==> src/rtl/life_pkg.sv <==
// Shared opcode, state and grid-size definitions for the Life controller and
// the PS/2 input stage that feeds it.
package life_pkg;

  localparam logic [3:0] OP_NONE  = 4'd0;
  localparam logic [3:0] OP_UP    = 4'd1;
  localparam logic [3:0] OP_DOWN  = 4'd2;
  localparam logic [3:0] OP_LEFT  = 4'd3;
  localparam logic [3:0] OP_RIGHT = 4'd4;
  localparam logic [3:0] OP_ENTER = 4'd5;
  localparam logic [3:0] OP_FAST  = 4'd6;
  localparam logic [3:0] OP_SLOW  = 4'd7;
  localparam logic [3:0] OP_RUN   = 4'd8;

  localparam int LIFE_COLS = 64;
  localparam int LIFE_ROWS = 48;

  typedef enum logic {
    ST_PAUSE = 1'b0,
    ST_RUN   = 1'b1
  } state_t;

  function automatic logic is_move(input logic [3:0] op);
    return (op >= OP_UP) && (op <= OP_RIGHT);
  endfunction

endpackage

==> src/rtl/life_ctrl_if.sv <==
// User-opcode input and cursor/run-control outputs of the Life controller.
interface life_ctrl_if #(
  parameter int X_W = 6,
  parameter int Y_W = 6
);
  logic [3:0]     usr_op;
  logic [X_W-1:0] cur_x;
  logic [Y_W-1:0] cur_y;
  logic           toggle;
  logic           running;
  logic [2:0]     speed;
  logic           step;

  modport master (output usr_op, input cur_x, cur_y, toggle, running, speed, step);
  modport slave  (input usr_op, output cur_x, cur_y, toggle, running, speed, step);
endinterface

==> src/rtl/life_tick_gen.sv <==
// Generation-step tick: period TICK_BASE >> speed, one-cycle step on each wrap.
module life_tick_gen #(
  parameter int TICK_BASE = 50000000
) (
  input  logic       clk,
  input  logic       rst,
  input  logic [2:0] speed,
  input  logic       running,
  input  logic       clear,
  output logic       step
);

  logic [31:0] period;
  logic [31:0] cnt;

  assign period = 32'(TICK_BASE) >> speed;

  // clear has priority so a run/pause change or speed change never emits a step
  always_ff @(posedge clk) begin
    if (!rst) begin
      cnt  <= '0;
      step <= 1'b0;
    end else if (clear || !running) begin
      cnt  <= '0;
      step <= 1'b0;
    end else if (cnt >= period - 32'd1) begin
      cnt  <= '0;
      step <= 1'b1;
    end else begin
      cnt  <= cnt + 32'd1;
      step <= 1'b0;
    end
  end

endmodule

==> src/rtl/life_ctrl.sv <==
// Life user controller: key-edge detection, cursor movement with auto-repeat,
// cell toggle, run/pause and speed control, generation tick.
module life_ctrl
  import life_pkg::*;
#(
  parameter int COLS      = LIFE_COLS,
  parameter int ROWS      = LIFE_ROWS,
  parameter int X_W       = 6,
  parameter int Y_W       = 6,
  parameter int TICK_BASE = 50000000,
  parameter int RPT_DELAY = 25000000,
  parameter int RPT_RATE  = 5000000
) (
  input logic        clk,
  input logic        rst,
  life_ctrl_if.slave bus
);

  localparam logic [X_W-1:0] X_LAST     = X_W'(COLS - 1);
  localparam logic [Y_W-1:0] Y_LAST     = Y_W'(ROWS - 1);
  localparam logic [31:0]    RPT_LAST   = 32'(RPT_DELAY - 1);
  localparam logic [31:0]    RPT_RELOAD = 32'(RPT_DELAY - RPT_RATE);

  state_t         state;
  logic [3:0]     op_prev;
  logic [31:0]    rpt_cnt;
  logic [X_W-1:0] cur_x;
  logic [Y_W-1:0] cur_y;
  logic           toggle;
  logic [2:0]     speed;
  logic           step;

  logic press, held_move, rpt_fire, do_move, run_tog, spd_up, spd_dn, tick_clr;

  always_comb begin
    press     = 1'b0;
    held_move = 1'b0;
    rpt_fire  = 1'b0;
    do_move   = 1'b0;
    run_tog   = 1'b0;
    spd_up    = 1'b0;
    spd_dn    = 1'b0;
    press     = (bus.usr_op != OP_NONE) && (bus.usr_op != op_prev);
    held_move = (bus.usr_op == op_prev) && is_move(op_prev);
    rpt_fire  = held_move && (rpt_cnt == RPT_LAST);
    do_move   = (press && is_move(bus.usr_op)) || rpt_fire;
    run_tog   = press && (bus.usr_op == OP_RUN);
    spd_up    = press && (bus.usr_op == OP_FAST) && (speed != 3'd7);
    spd_dn    = press && (bus.usr_op == OP_SLOW) && (speed != 3'd0);
    tick_clr  = run_tog || spd_up || spd_dn;
  end

  always_ff @(posedge clk) begin
    if (!rst) begin
      state   <= ST_PAUSE;
      op_prev <= OP_NONE;
      rpt_cnt <= '0;
      cur_x   <= '0;
      cur_y   <= '0;
      toggle  <= 1'b0;
      speed   <= '0;
    end else begin
      op_prev <= bus.usr_op;
      toggle  <= 1'b0;

      if (press)          rpt_cnt <= '0;
      else if (rpt_fire)  rpt_cnt <= RPT_RELOAD;
      else if (held_move) rpt_cnt <= rpt_cnt + 32'd1;
      else                rpt_cnt <= '0;

      // a repeat only fires while usr_op equals op_prev, so usr_op names the move
      if (do_move) begin
        case (bus.usr_op)
          OP_UP:    cur_y <= (cur_y == '0)     ? Y_LAST : cur_y - 1'b1;
          OP_DOWN:  cur_y <= (cur_y == Y_LAST) ? '0     : cur_y + 1'b1;
          OP_LEFT:  cur_x <= (cur_x == '0)     ? X_LAST : cur_x - 1'b1;
          OP_RIGHT: cur_x <= (cur_x == X_LAST) ? '0     : cur_x + 1'b1;
          default:  ;
        endcase
      end

      if (press) begin
        case (bus.usr_op)
          OP_ENTER: if (state == ST_PAUSE) toggle <= 1'b1;
          OP_FAST:  if (spd_up) speed <= speed + 3'd1;
          OP_SLOW:  if (spd_dn) speed <= speed - 3'd1;
          OP_RUN:   state <= (state == ST_RUN) ? ST_PAUSE : ST_RUN;
          default:  ;
        endcase
      end
    end
  end

  life_tick_gen #(.TICK_BASE(TICK_BASE)) u_tick (
    .clk     (clk),
    .rst     (rst),
    .speed   (speed),
    .running (state == ST_RUN),
    .clear   (tick_clr),
    .step    (step)
  );

  assign bus.cur_x   = cur_x;
  assign bus.cur_y   = cur_y;
  assign bus.toggle  = toggle;
  assign bus.running = (state == ST_RUN);
  assign bus.speed   = speed;
  assign bus.step    = step;

endmodule

==> src/flat_wrapper.sv <==
// flat-port wrapper written by rule: the top's interface ports become plain ports
module life_ctrl_flat import life_pkg::*;
#(
  parameter int COLS      = LIFE_COLS,
  parameter int ROWS      = LIFE_ROWS,
  parameter int X_W       = 6,
  parameter int Y_W       = 6,
  parameter int TICK_BASE = 50000000,
  parameter int RPT_DELAY = 25000000,
  parameter int RPT_RATE  = 5000000
)
  (clk, rst, bus_usr_op, bus_cur_x, bus_cur_y, bus_toggle, bus_running, bus_speed, bus_step);
  life_ctrl_if #(.X_W(X_W), .Y_W(Y_W)) bus_i ();
  input logic clk;
  input logic rst;
  input wire logic [$bits(bus_i.usr_op)-1:0] bus_usr_op;
  output wire logic [$bits(bus_i.cur_x)-1:0] bus_cur_x;
  output wire logic [$bits(bus_i.cur_y)-1:0] bus_cur_y;
  output wire logic [$bits(bus_i.toggle)-1:0] bus_toggle;
  output wire logic [$bits(bus_i.running)-1:0] bus_running;
  output wire logic [$bits(bus_i.speed)-1:0] bus_speed;
  output wire logic [$bits(bus_i.step)-1:0] bus_step;
  assign bus_i.usr_op = bus_usr_op;
  assign bus_cur_x = bus_i.cur_x;
  assign bus_cur_y = bus_i.cur_y;
  assign bus_toggle = bus_i.toggle;
  assign bus_running = bus_i.running;
  assign bus_speed = bus_i.speed;
  assign bus_step = bus_i.step;
  life_ctrl #(.COLS(COLS), .ROWS(ROWS), .X_W(X_W), .Y_W(Y_W), .TICK_BASE(TICK_BASE), .RPT_DELAY(RPT_DELAY), .RPT_RATE(RPT_RATE)) u_core (.clk(clk), .rst(rst), .bus(bus_i));
endmodule
==> config.mk <==
export PLATFORM = ihp-sg13g2
export DESIGN_NAME = life_ctrl_flat
export DESIGN_NICKNAME = d
export VERILOG_FILES = /design/src/rtl/life_pkg.sv /design/src/rtl/life_ctrl_if.sv /design/src/rtl/life_tick_gen.sv /design/src/rtl/life_ctrl.sv /design/src/flat_wrapper.sv
export SDC_FILE = /design/constraint.sdc
export NUM_CORES = 1
export LEC_CHECK = 0
export ABC_AREA = 1
export ABC_CLOCK_PERIOD_IN_PS = 5300
export BUFFER_PORTS_ARGS = -buffer_cell sg13g2_buf_2
export CAP_MARGIN = 10
export CORE_UTILIZATION = 60
export CTS_BUF_LIST = sg13g2_buf_8
export DETAILED_ROUTE_END_ITERATION = 6
export PLACE_DENSITY = 0.86
export SYNTH_ARGS = -nofsm -noshare
export SYNTH_HDL_FRONTEND = slang
export SYNTH_SLANG_ARGS = --single-unit
export TNS_END_PERCENT = 30
==> constraint.sdc <==
create_clock -name clk -period 5.3 [get_ports clk]
set_input_delay 0.265 -clock clk [delete_from_list [all_inputs] [get_ports clk]]
set_output_delay 0.265 -clock clk [all_outputs]
set_load 0.1 [all_outputs]
# == Yosys cells after proc, flatten, opt, wreduce, memory -nomap -nowiden ==
# Cells that the tools add are included.
# totals
regBits,86
elab_cells,88
in_bits,6
output_inout_bits,18
# classes
mux,13
order_cmp,5
reduce_logical,32
n_bitwise,2
shifts,1
addsub,9
n_eq_ne,16
# ops
cell,count
$add A32 B1 Y32 const B,2
$mux W25,2
$eq A32 B25 Y1 const B,1
$ge A32 B32 Y1,1
$shr A26 B3 Y32 const A,1
$sub A32 B1 Y32 const B,1
$mux W6,4
$pmux W6 S2,2
$eq A4 B3 Y1 const B,4
$add A6 B1 Y6 const B,2
$eq A6 B6 Y1 const B,2
$logic_not A6 Y1,2
$sub A6 B1 Y6 const B,2
$logic_and A1 B1 Y1,11
$eq A4 B2 Y1 const B,2
$ge A4 B1 Y1 const B,2
$le A4 B3 Y1 const B,2
$mux W3,2
$pmux W3 S2,1
$reduce_and A2 Y1,3
$reduce_bool A2 Y1,3
$eq A4 B1 Y1 const B,1
$eq A4 B4 Y1,1
$eq A4 B4 Y1 const B,1
16 further kinds,23

# == Longest topological paths before layout ==
# Gate-level depths: netlist of run 1.
# depth
ltp_word,8
depth_mapped,25
depth_no_buf,22

# == Hierarchy ==
# Synthesis of run 1 repeated with hierarchy kept, for this count alone.
# hier_totals
cells_unflattened,620
area_unflattened_um2,8630.7
# modules_own_cells
mod,cells_each,area_each_um2,n_inst,seq_area_each_um2
life_ctrl,359,5149.3,1,2596.4
life_tick_gen,261,3481.5,1,1616.6

# == Least setup slack after synthesis of run 1 ==
# OpenSTA, ideal clock, no wires.
# synth_path
kind,reg2reg
start,"register u_core.speed[0], in the netlist u_core.bus.speed[0]"
end,register u_core.u_tick.cnt[10]
setup_time_ns,0.124
required_ns,5.176
path_slack_ns,3.118
path_stages_with_launch,26
arrival_ns,2.057
path_buffers,3
synth_period_minus_slack_ns,2.182
path_cell_list,dfrbpq_1 > buf_1 > nand2_1 > nor2_1 > nor2_1 > nand2_1 > o21ai_1 > nor2_1 > nand3_1 > nand2_1 > nand2_1 > nand2_1 > nand2_1 > nand2_1 > nand2_1 > nand2_1 > nand2_1 > nand2_1 > nand2_1 > nand2_1 > nand2_1 > nand2_1 > nand3_1 > buf_1 > buf_1 > nor2_1
# synth_via
elab_chain_cells,6
word_cells_on_any_way,11
classes_between,add/sub: 1; order compare: 1; eq/ne: 1; shift: 1; reduce/logical: 7
# synth_lines
element,line_no,rtl
from (decl),life_ctrl.sv:30,logic [2:0] speed;
from (signal assigned),life_ctrl.sv:85,OP_FAST: if (spd_up) speed <= speed + 3'd1;
from (signal assigned),life_ctrl.sv:86,OP_SLOW: if (spd_dn) speed <= speed - 3'd1;
"parallel branches: the longest is 5 deep, another holds $sub A32 B1 Y32",n/a,
$reduce_or A3 Y1 (no line) *,n/a,
to (signal assigned),life_tick_gen.sv:30,cnt <= cnt + 32'd1;
to (decl),life_tick_gen.sv:14,logic [31:0] cnt;
# Mark *: on every way between the ends.
# A chain may end at the register's enable or synchronous reset.

# == Worst setup path after layout of run 1 ==
# layout_path
start,register u_core.rpt_cnt[2]
end,register u_core.rpt_cnt[29]
# layout_via
elab_chain_cells,3
word_cells_on_any_way,4
classes_between,add/sub: 1; eq/ne: 1; reduce/logical: 2
# layout_lines
element,line_no,rtl
from (decl),life_ctrl.sv:26,logic [31:0] rpt_cnt;
from (signal assigned),life_ctrl.sv:68,else if (held_move) rpt_cnt <= rpt_cnt + 32'd1;
"parallel branches: the longest is 3 deep, another holds $add A32 B1 Y32",n/a,
# Several ways; the timed one is not identified.

==> metrics.md, run 1 <==
| Metric | Value |
|---|---|
| TritonCTS clock tree | `done` |
| Initial antenna violation count | `0` |
| DP HPWL | `10,400 µm` |
| Top_reg_cell synth | `dfrbpq_1` |
| Die area | `0.0240 mm²` |
| Largest net degree at the start of global routing | `17` |
| Setup crit start kind | `flop` |
| Tap cell count | `0` |
| Fin crit share | `47.0%` |
| Max Clock Skew | `6.34 ps` |
| Fmax | `401 MHz` |
| Arr. time, crit path | `2600 ps` |
| Synth Instances | `610` |
| H-tree depth | `4` |
| # diodes | `0` |
| Final setup vio count | `0` |
| Mapped cell area | `0.00863 mm²` |
| First-pass GRT wire length | `22,800 µm` |
| CP Max Fanout | `6` |
| Crit path required time | `5410 ps` |
| Starting DRT DRC Count | `260` |
| # DRC | `0` |
| Max-fanout violation count | `1` |
| Die Ht | `155 µm` |
| GRT Total Usage | `8.03%` |
| Pwr Density | `137 mW/mm²` |
| Setup TNS | `0 ps` |
| Vias in the first global route | `3,986` |
| RR Startpoint | `u_core.rpt_cnt[2]` |
| Post-route ant nets | `0` |
| CTS Buf Count | `17` |
| Reg-to-reg critical path endpoint | `u_core.rpt_cnt[29]` |
| Final instance area | `0.00992 mm²` |
| WL per Instance | `17.8 µm` |
| Slew @ Worst Pin | `338 ps` |
| Max_cap viols | `0` |
| Mean Syn Cell Area | `14.2 µm²` |
| Area after DPL | `0.00947 mm²` |
| Worst min path class | `in -> reg` |
| Failing checks | `max-fanout violations` |
| TritonCTS Sinks | `86` |
| Total grt overflow | `0` |
| Routed wire length | `13,300 µm` |
| Reg2Reg Depth | `13` |
| R2R setup slack | `2810 ps` |
| Post_cts resized | `0` |
| Post-synthesis cell type count | `31` |
| Clock slew seen by the registers of the worst setup and hold paths | `30 ps` |
| CTS Hold Buffers Added | `0` |
| Leakage | `297 nW` |
| Core area | `0.0140 mm²` |
| Fraction of layout cells with a size suffix above 1 | `8.02%` |
| Most frequent cells in the layout | `106 x inv_1, 101 x nor2_1, 86 x dfrbpq_1, 86 x tiehi, 79 x nand2_1` |
| Clock buffer depth | `2` |
| Yosys warnings | `1` |
| Rel. slew slack | `86.5%` |
| Postcts setup bufs | `0` |
| Row Count | `31` |
| WHS Endpoint | `u_core.op_prev[2]` |
| Clk Latency, worst-skew pair | `230 ps` |
| DR vias/cell | `5.39` |
| Root buffer selected by CTS | `buf_8` |
| Hold path cells | `3` |
| Slew Viols, Final | `0` |
| Register area share after synthesis | `48.8%` |
| Placer Congestion | `0.444` |
| Area Growth Syn to Fin | `14.9%` |
| Crit path from | `u_core.rpt_cnt[2]` |
| DR vias | `4,030` |
| Final min period | `2490 ps` |
| Fin. Hold Viols | `0` |
| Most common cell after layout, fill and taps aside | `inv_1` |
| First-pass iteration count of the detailed router | `5` |
| Nets | `746` |
| Min-delay src | `bus_usr_op[2]` |
| Status | `finished with violations` |
| RSZ-0062 raised after global routing | `no` |
| Die W | `155 µm` |
| Port bufs | `23` |
| IO Count | `24` |
| Flops & latches, synth | `86` |
| Initial core utilization | `61.7%` |
| VDD IR max | `2.78 mV` |
| Worst setup EP type | `flop` |
| WS Path Type | `reg -> reg` |
==> final cells by class <==
type / count / area (µm²)
tie cells: 92 / 668
multi-input cells: 412 / 3760
clock inverters: 10 / 54.4
repair buffers: 34 / 288
inverters: 97 / 541
fillers: 665 / 4080
flip-flops and latches: 86 / 4210
clock buffers: 17 / 401
==> metrics by stage <==
step                power (mW)  setup WS [ps]  utilization, %  hold WS [ps]  std cells
finish                    1.36           2810            70.9           215        748
global route              1.40           2460            70.9           214        748
CTS                       1.37           2800            70.9           200        748
detailed placement       0.959           2840            67.6           278        721
global placement         0.957           2940            67.6           270        721
floorplan                0.945           3120               -           258        700
==> worst max-delay path by stage <==
| stage | slack, ps | endpoint | depth (start not counted) |
|---|---|---|---|
| 2_1_floorplan | 3120 | u_core.u_tick.cnt[10] | 25 |
| 3_3_place_gp | 2940 | u_core.rpt_cnt[29] | 13 |
| 3_5_place_dp | 2840 | u_core.rpt_cnt[29] | 13 |
| 4_1_cts | 2800 | u_core.rpt_cnt[29] | 13 |
| 5_1_grt | 2460 | u_core.rpt_cnt[29] | 13 |
| 6_report | 2810 | u_core.rpt_cnt[29] | 13 |
==> kinds of logic (layout without fill, tap and decap cells) <==
kind of cell	Yosys count	count (layout)	synth area share (%)
AO/OA/AOI/OAI	82	82	8.97
AND/OR/NAND/NOR	295	295	28.6
buffers and inverters	110	158	7.52
multiplexers	1	1	0.210
flip-flops	86	86	48.8
XOR/XNOR	34	34	5.72
other	2	92	0.168
==> synth_stat cells, types with 8 or more instances <==
master / instances / area [µm²]
a22oi_1: 8 / 86.8
a21oi_1: 41 / 372
xnor2_1: 28 / 406
o21ai_1: 29 / 263
dfrbpq_1: 86 / 4210
nand2_1: 79 / 573
nand3_1: 19 / 172
nor4_1: 8 / 87.1
nor2_1: 101 / 733
buf_1: 11 / 79.8
nor3_1: 39 / 354
inv_1: 96 / 523
==> critical path, cell delays in order, from the launching register on <==
cell and delay [ps]:
dfrbpq_1 240, inv_8 40, nor3_2 140, nand4_1 260
nor3_2 150, nand4_1 230, nor3_2 180, nand4_1 210
nor3_2 180, nand3_1 290, nor2_2 160, nand2_1 110
o21ai_1 130, nor2_2 60
==> flip-flops by register name (all words and copies together), names as in the netlist <==
register	cells
u_core.u_tick.step	1
u_core.bus.cur_x	6
u_core.bus.cur_y	6
u_core.op_prev	4
u_core.bus.speed	3
u_core.rpt_cnt	32
u_core.bus.running	1
u_core.u_tick.cnt	32
u_core.bus.toggle	1
==> report_power, final <==
group          internal (mW)  switching [mW]
combinational         0.0147          0.0470
sequential             0.886         0.00409
clock                  0.239           0.167
==> per-layer routing <==
metal | wire, µm | GRT usage (%)
Metal2 | 7620 | 21.8
Metal3 | 5110 | 11.4
Metal4 | 590 | 0.191
Metal5 | 3 | 0
Note: power is estimated with default switching activity, not from simulation.
==> inputs of run 2 (changes only) <==
--- a/config.mk
+++ b/config.mk
@@ -6,7 +6,7 @@
 export NUM_CORES = 1
 export LEC_CHECK = 0
 export ABC_AREA = 1
-export ABC_CLOCK_PERIOD_IN_PS = 5300
+export ABC_CLOCK_PERIOD_IN_PS = 2400
 export BUFFER_PORTS_ARGS = -buffer_cell sg13g2_buf_2
 export CAP_MARGIN = 10
 export CORE_UTILIZATION = 60
==> constraint.sdc (replaced) <==
create_clock -name clk -period 2.4 [get_ports clk]
set_input_delay 0.12 -clock clk [delete_from_list [all_inputs] [get_ports clk]]
set_output_delay 0.12 -clock clk [all_outputs]
set_load 0.1 [all_outputs]
==> run 2 against run 1 <==
The flow still finishes with violations (max-fanout violations). Sequential share of layout area decreased by 0.76 points. Utilization is 1.3 points higher. Final cell count grew 2.8%. Clock skew fell by 2.4 ps. Worst setup slack lost 2600 ps. Critical path depth grew 1. Register-to-register slack worse by 2600 ps. Via count up 3.0%. Clock power rose by 120%. Highest routed layer is now Metal4.
==> metrics.md, run 2 (synthesized netlist as in run 1, its figures left out) <==
| Metric | Value |
|---|---|
| GRT Total Usage | `8.00% (was 8.03%)` |
| Leakage | `290 nW (was 297 nW)` |
| Most common cell after layout, fill and taps aside | `inv_1 (unchanged)` |
| Largest net degree at the start of global routing | `17 (unchanged)` |
| DR WL Metal3 | `4950 µm (was 5110 µm)` |
| Setup TNS | `0 ps (unchanged)` |
| Max-fanout violation count | `1 (unchanged)` |
| GRT busiest layer | `Metal2 (unchanged)` |
| Fin. Hold Viols | `0 (unchanged)` |
| Metal4 GRT Util | `0.114% (was 0.191%)` |
| Die area | `0.0240 mm² (unchanged)` |
| Initial antenna violation count | `0 (unchanged)` |
| # DRC | `0 (unchanged)` |
| Routed wire length | `13,700 µm (was 13,300 µm)` |
| Core area | `0.0140 mm² (unchanged)` |
| DP HPWL | `10,500 µm (was 10,400 µm)` |
| Final setup vio count | `0 (unchanged)` |
| Fin cells | `769 (was 748)` |
| Fmax | `450 MHz (was 401 MHz)` |
| Total Power | `3.00 mW (was 1.36 mW)` |
| Port bufs | `23 (unchanged)` |
| Pwr Density | `297 mW/mm² (was 137 mW/mm²)` |
| Placer Congestion | `0.443 (was 0.444)` |
| Setup crit start kind | `flop (unchanged)` |
| Global-route Metal2 utilization | `22.3% (was 21.8%)` |
| Initial core utilization | `61.7% (unchanged)` |
| Clock buffer depth | `2 (unchanged)` |
| Reg2Reg Depth | `14 (was 13)` |
| Die Ht | `155 µm (unchanged)` |
| Row Count | `31 (unchanged)` |
| Failing checks | `max-fanout violations (unchanged)` |
| Total grt overflow | `0 (unchanged)` |
| Worst Setup EP | `u_core.rpt_cnt[31] (was u_core.rpt_cnt[29])` |
| # diodes | `0 (unchanged)` |
| VDD IR max | `4.42 mV (was 2.78 mV)` |
| Wl on Metal2 | `8030 µm (was 7620 µm)` |
| Slew Viols, Final | `0 (unchanged)` |
| R2R setup slack | `180 ps (was 2810 ps)` |
| Die W | `155 µm (unchanged)` |
| Arr. time, crit path | `2320 ps (was 2600 ps)` |
| CTS Hold Buffers Added | `0 (unchanged)` |
| First-pass GRT wire length | `22,600 µm (was 22,800 µm)` |
| Area Growth Syn to Fin | `17.0% (was 14.9%)` |
| Slew @ Worst Pin | `382 ps (was 338 ps)` |
| Crit path from | `u_core.rpt_cnt[0] (was u_core.rpt_cnt[2])` |
| DR WL Metal4 | `699 µm (was 590 µm)` |
| Vias in the first global route | `3,977 (was 3,986)` |
| Core Util, Final | `72.1% (was 70.9%)` |
| Reg-to-reg critical path endpoint | `u_core.rpt_cnt[31] (was u_core.rpt_cnt[29])` |
| Worst setup EP type | `flop (unchanged)` |
| Clock slew seen by the registers of the worst setup and hold paths | `30 ps (about the same)` |
| Worst min path class | `in -> reg (unchanged)` |
| Root buffer selected by CTS | `buf_8 (unchanged)` |
| CTS Buf Count | `17 (unchanged)` |
| Max_cap viols | `0 (unchanged)` |
| Biggest regs | `u_core.rpt_cnt (32), u_core.u_tick.cnt (32) (unchanged)` |
| First-pass iteration count of the detailed router | `4 (was 5)` |
| WS Path Type | `reg -> reg (unchanged)` |
| DR vias/cell | `5.40 (was 5.39)` |
| RR Startpoint | `u_core.rpt_cnt[0] (was u_core.rpt_cnt[2])` |
| CP Max Fanout | `5 (was 6)` |
| H-tree depth | `4 (unchanged)` |
| Cell count after placement | `725 (was 721)` |
| Nets | `767 (was 746)` |
| Fin crit share | `92.6% (was 47.0%)` |
| Post-route ant nets | `0 (unchanged)` |
| Tap cell count | `0 (unchanged)` |
| Clk Latency, worst-skew pair | `230 ps (about the same)` |
| Metal3 Usage GRT | `10.9% (was 11.4%)` |
| Max Clock Skew | `3.91 ps (was 6.34 ps)` |
| WL per Instance | `17.8 µm (about the same)` |
| Final WS setup | `178 ps (was 2810 ps)` |
| TritonCTS Sinks | `86 (unchanged)` |
| Fraction of layout cells with a size suffix above 1 | `8.97% (was 8.02%)` |
| Pre-CTS setup slack | `-21.3 ps (was 2840 ps)` |
| TritonCTS clock tree | `done (unchanged)` |
| Final min period | `2220 ps (was 2490 ps)` |
| Status | `finished with violations (unchanged)` |
| Starting DRT DRC Count | `330 (was 260)` |
| Crit path required time | `2500 ps (was 5410 ps)` |
| Rel. slew slack | `84.8% (was 86.5%)` |
| DR vias | `4,152 (was 4,030)` |
| IO Count | `24 (unchanged)` |
| Most frequent cells in the layout | `106 x inv_1, 98 x nor2_1, 86 x dfrbpq_1, 86 x tiehi, 76 x nand2_1 (was 106 x inv_1, 101 x nor2_1, 86 x dfrbpq_1, 86 x tiehi, 79 x nand2_1)` |
[run 2: metrics by stage]
step                hold WS [ps]  instance area [µm²]
floorplan                    199                 9290
global placement             268                 9500
detailed placement           273                 9500
CTS                         51.4                 9980
global route                57.8                10100
finish                      67.2                10100
[run 2: how the worst min path moves through the flow]
stage / startpoint / cells past startpoint / end / slack [ps]
4_1_cts: bus_usr_op[2] / 3 / u_core.op_prev[2] / 50
3_3_place_gp: u_core.u_tick.cnt[0] / 1 / u_core.u_tick.cnt[0] / 270
5_1_grt: bus_usr_op[2] / 3 / u_core.op_prev[2] / 60
6_report: bus_usr_op[2] / 3 / u_core.op_prev[2] / 70
3_5_place_dp: u_core.rpt_cnt[0] / 1 / u_core.rpt_cnt[0] / 270
2_1_floorplan: bus_usr_op[1] / 2 / u_core.op_prev[1] / 200
[run 2: where the power goes]
part	switching, mW	total, mW	internal [mW]
clock network	0.370	0.898	0.528
logic	0.104	0.136	0.0326
registers	0.00892	1.97	1.96
[run 2: final cells by class]
| type | instances | area (µm²) |
|---|---|---|
| Timing Repair Buffer | 55 | 446 |
| Inverter | 97 | 541 |
| Fill cell | 643 | 3900 |
| Clock buffer | 17 | 401 |
| Multi-Input combinational cell | 412 | 3780 |
| Clock inverter | 10 | 54.4 |
| Sequential cell | 86 | 4210 |
| Tie cell | 92 | 668 |
[run 2: layer usage]
layer / up-vias / share of wire, %
Metal1: 2235 / -
Metal2: 1768 / 59
Metal3: 149 / 36
Metal5: - / 0
Metal4: 0 / 5.1
[run 2: worst max-delay path: stages (launching register included)]
cell and delay, ps:
dfrbpq_1 200, nand2_2 80, nor3_2 140, nand4_1 190, nor3_2 140, nand4_1 130, buf_2 120, nor3_2 120
nand4_1 210, nor3_2 180, nand3_1 140, buf_2 130, nor3_2 120, nand3_1 100, a21oi_1 80
[run 2: what timing repair did]
action,in CTS,in global routing
setup endpoints to repair,1,12
pin swaps,0,8
hold endpoints to repair,0,0
resized for setup,0,7
setup buffers,3,14
==> inputs of run 3 (changes only) <==
--- a/config.mk
+++ b/config.mk
@@ -9,10 +9,12 @@
 export ABC_CLOCK_PERIOD_IN_PS = 2400
 export BUFFER_PORTS_ARGS = -buffer_cell sg13g2_buf_2
 export CAP_MARGIN = 10
-export CORE_UTILIZATION = 60
+export CELL_PAD_IN_SITES_DETAIL_PLACEMENT = 0
+export CELL_PAD_IN_SITES_GLOBAL_PLACEMENT = 1
+export CORE_UTILIZATION = 49
 export CTS_BUF_LIST = sg13g2_buf_8
 export DETAILED_ROUTE_END_ITERATION = 6
-export PLACE_DENSITY = 0.86
+export PLACE_DENSITY = 0.88
 export SYNTH_ARGS = -nofsm -noshare
 export SYNTH_HDL_FRONTEND = slang
 export SYNTH_SLANG_ARGS = --single-unit
==> run 3 against run 2 <==
The flow still finishes with violations (max-fanout violations). Final cell count fell by 0.13%. Flip-flop and latch count did not move. Die area rose by 17%. Clock-buffer cell count did not move. Global-route usage fell by 1.4 points. Largest cell class unchanged. Sequential share of layout area barely moved. Clock power rose by 0.4%.
==> metrics.md, run 3 (synthesized netlist as in run 1, its figures left out) <==
| Metric | Value |
|---|---|
| WS Path Type | `reg -> reg (unchanged)` |
| Min-delay src | `bus_usr_op[2] (unchanged)` |
| Internal power contribution | `2.52 mW (about the same)` |
| H-tree depth | `4 (unchanged)` |
| Placer Congestion | `0.443 (unchanged)` |
| Root buffer selected by CTS | `buf_8 (unchanged)` |
| Final instance area | `0.0101 mm² (about the same)` |
| Fin. Hold Viols | `0 (unchanged)` |
| Most frequent cells in the layout | `106 x inv_1, 99 x nor2_1, 86 x tiehi, 85 x dfrbpq_1, 77 x nand2_1 (was 106 x inv_1, 98 x nor2_1, 86 x dfrbpq_1, 86 x tiehi, 76 x nand2_1)` |
| Combinational share of power | `4.5% (about the same)` |
| CTS Hold Buffers Added | `0 (unchanged)` |
| Leakage | `466 nW (was 290 nW)` |
| Fin Hold WS | `70.1 ps (was 67.2 ps)` |
| Starting DRT DRC Count | `165 (was 330)` |
| Max Clock Skew | `4.06 ps (was 3.91 ps)` |
| Routed wire length | `13,300 µm (was 13,700 µm)` |
| First-pass GRT wire length | `21,800 µm (was 22,600 µm)` |
| Critical path, cell by cell | `nand2_2 > nor3_2 > nand4_1 > nor3_2 > nand4_1 > buf_2 > nor3_2 > nand4_1 > nor3_2 > buf_1 > buf_1 > buf_1 > buf_1 > buf_1 > buf_1 > buf_1 > nand2_1 > nand2b_1 > a21oi_1 (was nand2_2 > nor3_2 > nand4_1 > nor3_2 > nand4_1 > buf_2 > nor3_2 > nand4_1 > nor3_2 > nand3_1 > buf_2 > nor3_2 > nand3_1 > a21oi_1)` |
| Port bufs | `23 (unchanged)` |
| Initial antenna violation count | `0 (unchanged)` |
| Number of fill cells in the layout | `944 (was 643)` |
| Area occupied by multi-input gates | `0.00377 mm² (was 0.00378 mm²)` |
| Failing checks | `max-fanout violations (unchanged)` |
| Clock slew seen by the registers of the worst setup and hold paths | `30 ps (about the same)` |
| Final min period | `2230 ps (was 2220 ps)` |
| Die W | `168 µm (was 155 µm)` |
| Area after DPL | `0.00951 mm² (was 0.00950 mm²)` |
| Fin crit share | `93.0% (was 92.6%)` |
| Sequential share of power | `65.5% (about the same)` |
| Row Count | `34 (was 31)` |
| TritonCTS Sinks | `86 (unchanged)` |
| Setup crit start kind | `flop (unchanged)` |
| Fmax | `448 MHz (was 450 MHz)` |
| Hold path cells | `3 (unchanged)` |
| DR WL Metal4 | `356 µm (was 699 µm)` |
| RR Startpoint | `u_core.rpt_cnt[0] (unchanged)` |
| RSZ-0062 raised after global routing | `yes` |
| Die Ht | `168 µm (was 155 µm)` |
| Worst min path class | `in -> reg (unchanged)` |
| Clk Latency, worst-skew pair | `230 ps (about the same)` |
| Final setup vio count | `0 (unchanged)` |
| DR WL Metal3 | `5260 µm (was 4950 µm)` |
| Setup TNS | `0 ps (unchanged)` |
| Core area | `0.0170 mm² (was 0.0140 mm²)` |
| Area Growth Syn to Fin | `17.0% (about the same)` |
| Worst setup EP type | `flop (unchanged)` |
| DP HPWL | `10,300 µm (was 10,500 µm)` |
| Tap cell count | `0 (unchanged)` |
| Post-route ant nets | `0 (unchanged)` |
| Sw frac | `16.1% (about the same)` |
| P_sw | `0.483 mW (was 0.482 mW)` |
| GRT Total Usage | `6.63% (was 8.00%)` |
| Slew Viols, Final | `0 (unchanged)` |
| Wl on Metal2 | `7710 µm (was 8030 µm)` |
| Arr. time, crit path | `2340 ps (was 2320 ps)` |
| Die area | `0.0281 mm² (was 0.0240 mm²)` |
| Nets | `766 (was 767)` |
| R2R setup slack | `170 ps (was 180 ps)` |
| WHS Endpoint | `u_core.op_prev[2] (unchanged)` |
| Crit path from | `u_core.rpt_cnt[0] (unchanged)` |
| Max-fanout violation count | `1 (unchanged)` |
| Pwr Density | `297 mW/mm² (about the same)` |
| Reg-to-reg critical path endpoint | `u_core.rpt_cnt[21] (was u_core.rpt_cnt[31])` |
| Largest net degree at the start of global routing | `17 (unchanged)` |
| Vias in the first global route | `3,875 (was 3,977)` |
| Crit path buf inv count | `8 (was 2)` |
| DR vias | `3,955 (was 4,152)` |
| Most common cell after layout, fill and taps aside | `inv_1 (unchanged)` |
| Clock Power Share | `30.0% (was 29.9%)` |
| Total Power | `3.00 mW (about the same)` |
| CP max-delay cell | `nand4_1 (unchanged)` |
| CP peak stage delay | `220 ps (was 210 ps)` |
| Total grt overflow | `0 (unchanged)` |
| Initial core utilization | `50.7% (was 61.7%)` |
| WL per Instance | `17.4 µm (was 17.8 µm)` |
| Fraction of layout cells with a size suffix above 1 | `9.11% (was 8.97%)` |
| Biggest regs | `u_core.rpt_cnt (32), u_core.u_tick.cnt (32) (unchanged)` |
| First-pass iteration count of the detailed router | `4 (unchanged)` |
| Crit path required time | `2510 ps (was 2500 ps)` |
| VDD IR max | `7.85 mV (was 4.42 mV)` |
| TritonCTS clock tree | `done (unchanged)` |
| CTS Buf Count | `17 (unchanged)` |
| # DRC | `0 (unchanged)` |
| Reg2Reg Depth | `19 (was 14)` |
| # diodes | `0 (unchanged)` |
| Max_cap viols | `0 (unchanged)` |
| Worst path most repeated cell | `buf_1 (was nor3_2)` |
| Slew @ Worst Pin | `364 ps (was 382 ps)` |
| Reg area | `0.00421 mm² (about the same)` |
| IO Count | `24 (unchanged)` |
| Delay-heaviest family, CP | `simple AND/OR/NAND/NOR gates (unchanged)` |
| Status | `finished with violations (unchanged)` |
| CP Max Fanout | `4 (was 5)` |
| Clock buffer depth | `2 (unchanged)` |
| DR vias/cell | `5.15 (was 5.40)` |
| Rel. slew slack | `85.5% (was 84.8%)` |
-- run 3: cell count changes in the layout (fill, tap and decap cells not counted) --
| cell | before | now |
|---|---|---|
| buf_4 | 0 | 1 |
| nor2_2 | 9 | 8 |
| dfrbpq_2 | 0 | 1 |
| nand2_2 | 8 | 7 |
| buf_1 | 29 | 26 |
| nor2_1 | 98 | 99 |
| buf_2 | 26 | 27 |
| nand2_1 | 76 | 77 |
| dfrbpq_1 | 86 | 85 |
-- run 3: metal layers --
metal   share of wire, %  global-route usage, %  vias up
Metal3                39                   9.70       61
Metal2                58                   17.8     1662
Metal1                 -                      -     2230
Metal4               2.7                      0        2
Metal5             0.052                      0        -
-- run 3: worst register-to-register path: cells and delay by family (launching register included) --
family	cells	stage delay, ps
DFF	1	200
AOI/OAI and AO/OA	1	30
and+or+nand+nor	10	1290
buffers and inverters	8	620
-- run 3: per-stage QoR --
stage	utilization (%)	cells	setup slack, ps
floorplan	-	700	218
global placement	55.9	726	280
detailed placement	55.9	726	167
CTS	58.6	753	148
global route	59.3	768	-79.5
finish	59.3	768	169
-- run 3: worst max-delay path by stage --
stage,depth (start not counted),to
finish,19,u_core.rpt_cnt[21]
global route,19,u_core.rpt_cnt[21]
CTS,19,u_core.u_tick.cnt[21]
detailed placement,19,u_core.u_tick.cnt[21]
global placement,19,u_core.u_tick.cnt[21]
floorplan,25,u_core.u_tick.cnt[10]
-- run 3: what timing repair did --
item | in CTS | in global routing
endpoints found under the setup margin | 0 | 10
setup buffers | 0 | 15
resized for setup | 0 | 6
-- run 3: power groups by stage --
stage                     Clock [mW]  Sequential (mW)  Combinational [mW]
after global placement             0             1.98               0.129
after detailed placement           0             1.98               0.132
final                          0.902             1.97               0.134
after global routing           0.986             1.97               0.150
after CTS                      0.929             1.97               0.132
after floorplan                    0             2.02              0.0720
-- run 3: cell type report --
type	count	area share, %
clock buffer	17	3.97
clock inverter	10	0.539
inverter	97	5.35
multi-input combinational	412	37.4
sequential	86	41.7
tie	92	6.61
timing repair buffer	54	4.44
